## config.mk

```make
export PLATFORM = ihp-sg13g2
export DESIGN_NAME = exec_controller
export DESIGN_NICKNAME = d
export VERILOG_FILES = /design/src/rtl/exec_controller.sv
export SDC_FILE = /design/constraint.sdc
export NUM_CORES = 1
export LEC_CHECK = 0
export ABC_AREA = 0
export BUFFER_PORTS_ARGS = -buffer_cell sg13g2_buf_2
export CORE_MARGIN = 20
export CORE_UTILIZATION = 56
export CTS_BUF_LIST = sg13g2_buf_2
export CTS_CLUSTER_DIAMETER = 120
export DETAILED_ROUTE_END_ITERATION = 7
export HOLD_SLACK_MARGIN = 0.03
export PLACE_DENSITY = 0.82
export SYNTH_ARGS = -nofsm -noshare
export SYNTH_HDL_FRONTEND = slang
export SYNTH_SLANG_ARGS = --single-unit
```

## constraint.sdc

```tcl
create_clock -name clock_i -period 1.3 [get_ports clock_i]
set_input_delay 0.26 -clock clock_i [delete_from_list [all_inputs] [get_ports clock_i]]
set_output_delay 0.26 -clock clock_i [all_outputs]
set_load 0.02 [all_outputs]
```

## src/rtl/exec_controller.sv

```systemverilog
`default_nettype none
// ============================================================================
// Module   : exec_controller
// Purpose  : Run/stop/single-step sequencer for the simple CPU datapath.
//            Debounces the EXEC and STEP buttons, sequences a four-state
//            FSM (IDLE/RUN/STEP/HALTED) and drives a datapath clock enable
//            with burst stepping, a PC breakpoint and halt-on-HALT.
// Revision : 1.0 - initial release
// ============================================================================
module exec_controller #(
  parameter int DEBOUNCE_CYCLES = 16,
  parameter int PC_WIDTH        = 8,
  parameter int STEP_WIDTH      = 8
) (
  input  logic                  clock_i,
  input  logic                  reset_i,
  input  logic                  exec_i,
  input  logic                  step_i,
  input  logic [STEP_WIDTH-1:0] burst_n_i,
  input  logic                  bp_en_i,
  input  logic [PC_WIDTH-1:0]   bp_addr_i,
  input  logic [PC_WIDTH-1:0]   pc_i,
  input  logic                  halt_i,
  output logic                  ce_o,
  output logic                  res_sig_o,
  output logic                  running_o,
  output logic [1:0]            state_o,
  output logic                  bp_hit_o
);

  localparam int CNT_W = $clog2(DEBOUNCE_CYCLES + 1);

  typedef enum logic [1:0] {
    S_IDLE   = 2'b00,
    S_RUN    = 2'b01,
    S_STEP   = 2'b10,
    S_HALTED = 2'b11
  } state_t;

  // --------------------------------------------------------------------------
  // Button conditioning: bit 0 = EXEC, bit 1 = STEP
  // --------------------------------------------------------------------------
  logic [1:0] raw_btn;
  logic [1:0] pulse_btn;
  logic       exec_p;
  logic       step_p;

  assign raw_btn = {step_i, exec_i};
  assign exec_p  = pulse_btn[0];
  assign step_p  = pulse_btn[1];

  genvar gi;
  for (gi = 0; gi < 2; gi++) begin : g_btn
    logic             sync1_q;
    logic             sync2_q;
    logic             level_q;
    logic             level_prev_q;
    logic [CNT_W-1:0] stable_cnt_q;

    // Synchronize the raw button, then accept a new level only after it has
    // disagreed with the accepted level for DEBOUNCE_CYCLES samples in a row.
    always_ff @(posedge clock_i or posedge reset_i) begin
      if (reset_i) begin
        sync1_q      <= 1'b0;
        sync2_q      <= 1'b0;
        level_q      <= 1'b0;
        level_prev_q <= 1'b0;
        stable_cnt_q <= '0;
      end else begin
        sync1_q      <= raw_btn[gi];
        sync2_q      <= sync1_q;
        level_prev_q <= level_q;
        if (sync2_q != level_q) begin
          if (stable_cnt_q == CNT_W'(DEBOUNCE_CYCLES - 1)) begin
            level_q      <= sync2_q;
            stable_cnt_q <= '0;
          end else begin
            stable_cnt_q <= stable_cnt_q + CNT_W'(1);
          end
        end else begin
          stable_cnt_q <= '0;
        end
      end
    end

    // Only rising edges of the accepted level are of interest.
    assign pulse_btn[gi] = level_q & ~level_prev_q;
  end

  // --------------------------------------------------------------------------
  // Datapath reset: asserted with RESET, released on the 2nd clock edge after
  // RESET falls so every datapath register sees a clean synchronous release.
  // --------------------------------------------------------------------------
  logic [1:0] res_sync_q;

  // Two-stage release shifter for the datapath reset.
  always_ff @(posedge clock_i or posedge reset_i) begin
    if (reset_i) begin
      res_sync_q <= 2'b11;
    end else begin
      res_sync_q <= {res_sync_q[0], 1'b0};
    end
  end

  assign res_sig_o = res_sync_q[1];

  // --------------------------------------------------------------------------
  // Sequencer FSM
  // --------------------------------------------------------------------------
  state_t                state_q,     state_d;
  logic [STEP_WIDTH-1:0] cnt_q,       cnt_d;
  logic                  bp_hit_q,    bp_hit_d;
  logic                  first_run_q, first_run_d;
  logic                  bp_match;
  logic                  ce;

  // first_run masks the breakpoint for one cycle so RUN can resume from the
  // very address it stopped at.
  assign bp_match = bp_en_i && (pc_i == bp_addr_i) && !first_run_q;

  // State, burst counter and flag registers.
  always_ff @(posedge clock_i or posedge reset_i) begin
    if (reset_i) begin
      state_q     <= S_IDLE;
      cnt_q       <= '0;
      bp_hit_q    <= 1'b0;
      first_run_q <= 1'b0;
    end else begin
      state_q     <= state_d;
      cnt_q       <= cnt_d;
      bp_hit_q    <= bp_hit_d;
      first_run_q <= first_run_d;
    end
  end

  // Next-state, burst counter and clock-enable decode; HALT outranks all.
  always_comb begin
    state_d  = state_q;
    cnt_d    = cnt_q;
    bp_hit_d = bp_hit_q;
    ce       = 1'b0;

    case (state_q)
      S_IDLE: begin
        if (exec_p) begin
          state_d  = S_RUN;
          bp_hit_d = 1'b0;
        end else if (step_p) begin
          state_d  = S_STEP;
          bp_hit_d = 1'b0;
          cnt_d    = (burst_n_i == '0) ? STEP_WIDTH'(1) : burst_n_i;
        end
      end

      S_RUN: begin
        ce = !halt_i && !bp_match;
        if (halt_i) begin
          state_d = S_HALTED;
        end else if (bp_match) begin
          state_d  = S_IDLE;
          bp_hit_d = 1'b1;
        end else if (exec_p) begin
          state_d = S_IDLE;
        end
      end

      S_STEP: begin
        ce = !halt_i;
        if (halt_i) begin
          state_d = S_HALTED;
        end else if (exec_p) begin
          state_d = S_IDLE;
          cnt_d   = '0;
        end else if (cnt_q == STEP_WIDTH'(1)) begin
          state_d = S_IDLE;
          cnt_d   = '0;
        end else begin
          cnt_d = cnt_q - STEP_WIDTH'(1);
        end
      end

      default: begin
        // HALTED: only RESET leaves this state.
        state_d = S_HALTED;
      end
    endcase

    first_run_d = (state_d == S_RUN) && (state_q != S_RUN);
  end

  assign ce_o      = ce;
  assign running_o = (state_q == S_RUN);
  assign state_o   = state_q;
  assign bp_hit_o  = bp_hit_q;

endmodule
`default_nettype wire
```

==> results.md, run 1 <==
- Final setup viols: 0
- Final slew viol count: 0
- IO Port Bufs: 35
- RSZ-0062 raised after global routing: no
- Largest net degree at the start of global routing: 9
- Power density cells: 532 nW/um^2
- 1st-pass router iterations: 4
- Reg2reg end: cnt_q[7]$_DFFE_PP0P_
- Period utilization: 0.913
- Footprint of the multi-input gates: about 1300 sq um
- Setup_tns: 0 ps
- Hold Violations, Final: 0
- Fin Hold WS: 114 ps
- GRT Resource Usage Total: 0.0620
- Root Buffer: buf_2
- Latest clock arrival within the worst-skew pair: 230 ps
- Critical Path End Type: output port
- Boundary Pins: 36
- Die Height: 113 um
- Worst r2r path cells: 5
- Ratio of cells with drive above 1 in the final layout: 0.229
- Drt via density: 6.28
- CP Max Fanout: 6
- Final Non-Filler Cells: 227
- Worst clock skew: 7.79 ps
- Post-place setup slack: roughly 120 ps
- Hold Crit Class: in2reg
- Syn Nets: 201
- R2R setup slack: 120 ps
- N_diodes: 0
- Post-synth top area share: 0.522
- Max-fanout violation count: 0
- Drt drc: 0
- Worst endpoint required time: ~1000 ps
- DR vias: 1,426
- Post-DRT Antenna Nets: 0
- Max cap viols: 0
- CP Cell Sequence: nor2b_1 > nor4_1 > nor2b_1 > buf_2
- Core footprint: 4960 sq um
- Site Rows: 18
- Layout area overhead: 16.3%
- Status: completed
- Hold Startpoint: exec_i
- Worst R2R Start: cnt_q[0]$_DFFE_PP0P_
- Number of H-tree levels: 3
- Hold EP: g_btn[0].sync1_q$_DFF_PP0_
- FF+latch area: ~1600 sq um
- CTS tree: built
- Inst Count DP: around 220
- Crit start category: register
- Clock tree buffer depth: 2
- Vias in the first global route: 1,444
- CTS Buf Count: 9
- Top Family by Delay on Critical Path: simple AND/OR/NAND/NOR gates
- Clock sink count: 32
- Gpl congestion: 0.499
- Avg Inst Size Synth: 17.6 sq um
- Slew HR: 0.891
- Tap Count: 0
- Crit path kind: reg2out
- Arr. time, crit path: 930 ps
- Top cell type by total area after synthesis: dfrbpq_1
- Leakage power: 113 nW
- Number of antenna violations at the first check in global routing: 0
- Clock slew at reported path FFs: 50 ps
- Starting Density: 0.605
- Synth top area cells: dfrbpq_1, a21o_1, xnor2_1
- CTS Hold Buffers Added: 0
- Cell variety after synth: 28
- Register area share after synthesis: 0.522
- Synth Warn #: 1
- Most used cell, CP: nor2b_1
- Fin worst setup slack: between 100 and 150 ps
- Peak Freq: 842 MHz
- Avg WL per Cell: 24.1 um
- Die area: 12,800 sq um
- CP peak stage delay: 220 ps
- Placed wire-length estimate: 4370 um
- First-pass GRT wire length: 8690 um
- Hold path cells: 1
- Buf/Inv on CP: 1
- Max IR drop VDD: 4.21 mV
- Worst Tran Pin Value: 274 ps
- Starting DRT DRC Count: 52
- FF+latch count, synth: 32
- CP max-delay cell: dfrbpq_2
- Die X: 113 um
- Final Critical Period: 1190 ps
- Synthesized area: 3000 sq um
- Mapped Cells: around 170
- # nets final: 259
- Total grt overflow: 0
- Final WL: 5460 um
- # fillers: 234
==> stage by stage <==
step / utilization / total power, mW / cell area [sq um]
2_1_floorplan: - / 1.48 / 3000
3_3_place_gp: 0.685 / 1.53 / 3400
3_5_place_dp: 0.685 / 1.54 / 3400
4_1_cts: 0.702 / 1.87 / 3480
5_1_grt: 0.703 / 1.93 / 3490
6_report: 0.703 / 1.86 / 3490
==> where the power goes <==
| part | switching, mW | total, mW | internal (mW) |
|---|---|---|---|
| clock | 0.197 | 0.332 | 0.135 |
| sequential | 0.0370 | 1.40 | 1.37 |
| combinational | 0.0539 | 0.121 | 0.0667 |
| total | 0.288 | 1.86 | 1.57 |
==> how the worst max path moves through the flow <==
| stage | startpoint | end | slack, ps | cells after the start |
|---|---|---|---|---|
| 2_1_floorplan | state_o[0]$_DFF_PP0_ | ce_o | 190 | 4 |
| 3_3_place_gp | pc_i[2] | ce_o | 180 | 6 |
| 4_1_cts | state_o[1]$_DFF_PP0_ | ce_o | 50 | 5 |
| 3_5_place_dp | state_o[1]$_DFF_PP0_ | cnt_q[3]$_DFFE_PP0P_ | 120 | 6 |
| 5_1_grt | state_o[1]$_DFF_PP0_ | ce_o | 10 | 4 |
| 6_report | state_o[1]$_DFF_PP0_ | ce_o | 110 | 4 |
==> layout by cell type (no fill, tap or decap) <==
master,n
o21ai_1,4
a21o_1,15
nand2b_1,4
mux2_1,2
nor3_1,8
dfrbpq_1,30
buf_1,16
nand4_1,7
a21oi_1,3
a22oi_1,7
and2_1,3
dfrbpq_2,2
xor2_1,4
nor2_1,14
nand2_1,12
mux2_2,1
nor4_2,1
tiehi,1
nor4_1,5
inv_1,8
and3_1,1
nand3b_1,2
nand2_2,1
nor2b_1,6
nand2b_2,1
buf_2,46
nand3_1,7
xnor2_1,12
a221oi_1,4
==> metal layers <==
layer	global-route usage	part of all wire	routed length [um]
Metal4	0.000382	0.030	162
Metal3	0.0967	0.45	2450
Metal2	0.159	0.52	2850
Metal5	0	0	0
==> area by class of cell <==
type,instances,area share
timing repair buffer,53,0.129
tie,1,0.00208
sequential,32,0.450
clock buffer,9,0.0234
multi-input combinational,124,0.383
inverter,8,0.0125
==> synth_stat cells <==
library cell	number
inv_1	8
a221oi_1	4
nand3_1	7
and3_1	1
o21ai_1	4
nand3b_1	2
nor2b_1	6
nand2_1	13
nand2b_1	4
tiehi	1
buf_1	4
a21o_1	15
and2_1	3
mux2_2	1
xor2_1	4
nand4_1	7
xnor2_1	12
a22oi_1	7
buf_4	1
nor3_1	8
buf_2	1
nor2_1	14
nor4_2	1
a21oi_1	3
mux2_1	2
nand2b_2	1
dfrbpq_1	32
nor4_1	5
==> cell families (layout without fill, tap and decap cells) <==
family,Yosys count,count (layout),share of synthesized area
simple gates,72,72,0.218
compound gates,33,33,0.129
other cells,1,1,0.00242
flops,32,32,0.522
mux,3,3,0.0187
xor+xnor,16,16,0.0773
buf+inv,14,70,0.0320
==> registers in the layout, summed over array words and instances (netlist names) <==
name	flops
bp_hit_o	1
res_sync_q	2
g_btn.sync1_q	2
state_o	2
g_btn.sync2_q	2
g_btn.stable_cnt_q	10
cnt_q	8
g_btn.level_q	2
g_btn.level_prev_q	2
first_run_q	1
==> repair_timing <==
item,in CTS,in global routing
setup endpoints to repair,0,1
resized for setup,0,3
setup buffers,0,0
Note: power is estimated with default switching activity, not from simulation.
==> run 2: changes to the inputs <==
- CAP_MARGIN: unset -> 20
- REMOVE_ABC_BUFFERS: unset -> 1
==> results.md, run 2 (same netlist as run 1, synthesis figures left out) <==
- CTS Buf Count: 9 (unchanged)
- Die X: 113 um (unchanged)
- Hold Crit Class: in2reg (unchanged)
- CP endpoint: ce_o (unchanged)
- Site Rows: 18 (unchanged)
- CP Max Fanout: 6 (unchanged)
- Critical Path End Type: output port (unchanged)
- Starting DRT DRC Count: 107 (was 52)
- Layout area overhead: 15.6% (was 16.3%)
- Biggest regs: g_btn.stable_cnt_q: 10 flops, cnt_q: 8 flops (unchanged)
- Total grt overflow: 0 (unchanged)
- 1st-pass router iterations: 4 (unchanged)
- First-pass GRT wire length: 8780 um (was 8690 um)
- Drt via density: 6.52 (was 6.28)
- Max cap viols: 0 (unchanged)
- Worst R2R Start: state_o[1]$_DFF_PP0_ (was cnt_q[0]$_DFFE_PP0P_)
- Placed inst area: 3390 sq um (was 3400 sq um)
- Largest net degree at the start of global routing: 9 (unchanged)
- Commonest non-fill, non-tap cells in the layout: buf_2, dfrbpq_1, a21o_1 (was buf_2, dfrbpq_1, buf_1)
- Tap Count: 0 (unchanged)
- DR vias: 1,466 (was 1,426)
- Drt drc: 0 (unchanged)
- Final setup viols: 0 (unchanged)
- Crit start category: register (unchanged)
- Number of antenna violations at the first check in global routing: 0 (unchanged)
- Avg WL per Cell: 24.6 um (was 24.1 um)
- Boundary Pins: 36 (unchanged)
- Root Buffer: buf_2 (unchanged)
- Starting Density: 0.605 (unchanged)
- Fin Hold WS: 119 ps (was 114 ps)
- Ratio of cells with drive above 1 in the final layout: 0.227 (was 0.229)
- Clock slew at reported path FFs: 50 ps (about the same)
- N_diodes: 0 (unchanged)
- Core footprint: 4960 sq um (unchanged)
- Hold Violations, Final: 0 (unchanged)
- Leakage power: 113 nW (about the same)
- Post-layout util: 0.700 (was 0.703)
- Crit path from: state_o[1]$_DFF_PP0_ (unchanged)
- Power density cells: 536 nW/um^2 (was 532 nW/um^2)
- IO Port Bufs: 35 (unchanged)
- Largest Register: g_btn.stable_cnt_q (unchanged)
- Fin area: 3470 sq um (was 3490 sq um)
- Arr. time, crit path: 930 ps (about the same)
- Status: completed (unchanged)
- Worst Tran Pin Value: 232 ps (was 274 ps)
- Setup_tns: 0 ps (unchanged)
- Max-fanout violation count: 0 (unchanged)
- Commonest non-fill, non-tap cell in the layout: buf_2 (unchanged)
- WL Metal4: 339 um (was 162 um)
- Max IR drop VDD: 7.47 mV (was 4.21 mV)
- Crit path kind: reg2out (unchanged)
- Die Height: 113 um (unchanged)
- Placed wire-length estimate: 4510 um (was 4370 um)
- Clock sink count: 32 (unchanged)
- Final slew viol count: 0 (unchanged)
- Peak Freq: 842 MHz (about the same)
- CTS tree: built (unchanged)
- Clock tree buffer depth: 2 (unchanged)
- Die area: 12,800 sq um (unchanged)
- Worst endpoint required time: 1040 ps (about the same)
- Power Total: 1.86 mW (about the same)
- # nets final: 257 (was 259)
- Latest clock arrival within the worst-skew pair: 230 ps (about the same)
- Max reg flops: 10 (unchanged)
- Final WL: 5550 um (was 5460 um)
- Wl on Metal2: 2800 um (was 2850 um)
- RSZ-0062 raised after global routing: no (unchanged)
- Slew HR: 0.907 (was 0.891)
- Number of H-tree levels: 3 (unchanged)
- R2R setup slack: 130 ps (was 120 ps)
- Worst r2r path cells: 6 (was 5)
- GRT Resource Usage Total: 0.0626 (was 0.0620)
- Worst clock skew: 11.4 ps (was 7.79 ps)
- Final Critical Period: 1190 ps (about the same)
- Metal3 wire length: 2410 um (was 2450 um)
- Period utilization: 0.913 (about the same)
- Reg2reg end: cnt_q[0]$_DFFE_PP0P_ (was cnt_q[7]$_DFFE_PP0P_)
- Vias in the first global route: 1,405 (was 1,444)
- Gpl congestion: 0.492 (was 0.499)
- Post-DRT Antenna Nets: 0 (unchanged)
-- run 2: power breakdown --
part	switching, mW	internal (mW)
clock	0.205	0.135
sequential	0.0370	1.36
combinational	0.0542	0.0664
-- run 2: layout make-up --
type | count | area (sq um)
flip-flops and latches | 32 | 1570
multi-input cells | 124 | 1330
fillers | 229 | 1490
repair buffers | 51 | 439
tie cells | 1 | 7.26
inverters | 8 | 43.5
clock buffers | 9 | 81.6
-- run 2: per-stage QoR --
| stage | worst slack [ps] | cells |
|---|---|---|
| 2_1_floorplan | 53.8 | 165 |
| 3_3_place_gp | 185 | 216 |
| 3_5_place_dp | 114 | 216 |
| 4_1_cts | 84.4 | 225 |
| 5_1_grt | 3.15 | 225 |
| 6_report | 113 | 225 |
-- run 2: timing repair --
action | CTS | global route
setup buffers | 0 | 0
hold buffers | 0 | 0
gates resized for setup | 0 | 1
setup endpoints to repair | 0 | 1
hold endpoints to repair | 0 | 0
-- run 2: worst max-delay path, stage by stage (launching register included) --
cell	delay, ps
dfrbpq_2	210
inv_1	60
nand2_1	100
a21oi_1	90
nor2b_1	120
buf_2	110
-- run 2: layer usage --
layer	share of wire	global-route usage	vias to the layer above
Metal1	-	-	736
Metal2	0.50	0.162	673
Metal3	0.43	0.0916	57
Metal4	0.061	0.00650	0
Metal5	0	0	-
-- run 2: how the worst min path moves through the flow --
stage | to | start | depth (start not counted) | slack [ps]
after floorplan | g_btn[0].sync2_q$_DFF_PP0_ | g_btn[0].sync1_q$_DFF_PP0_ | 0 | 180
after global placement | g_btn[0].sync2_q$_DFF_PP0_ | g_btn[0].sync1_q$_DFF_PP0_ | 0 | 190
after detailed placement | g_btn[1].sync2_q$_DFF_PP0_ | g_btn[1].sync1_q$_DFF_PP0_ | 0 | 190
after CTS | g_btn[1].sync1_q$_DFF_PP0_ | step_i | 1 | 110
after global routing | g_btn[1].sync1_q$_DFF_PP0_ | step_i | 1 | 90
final | g_btn[1].sync1_q$_DFF_PP0_ | step_i | 1 | 120
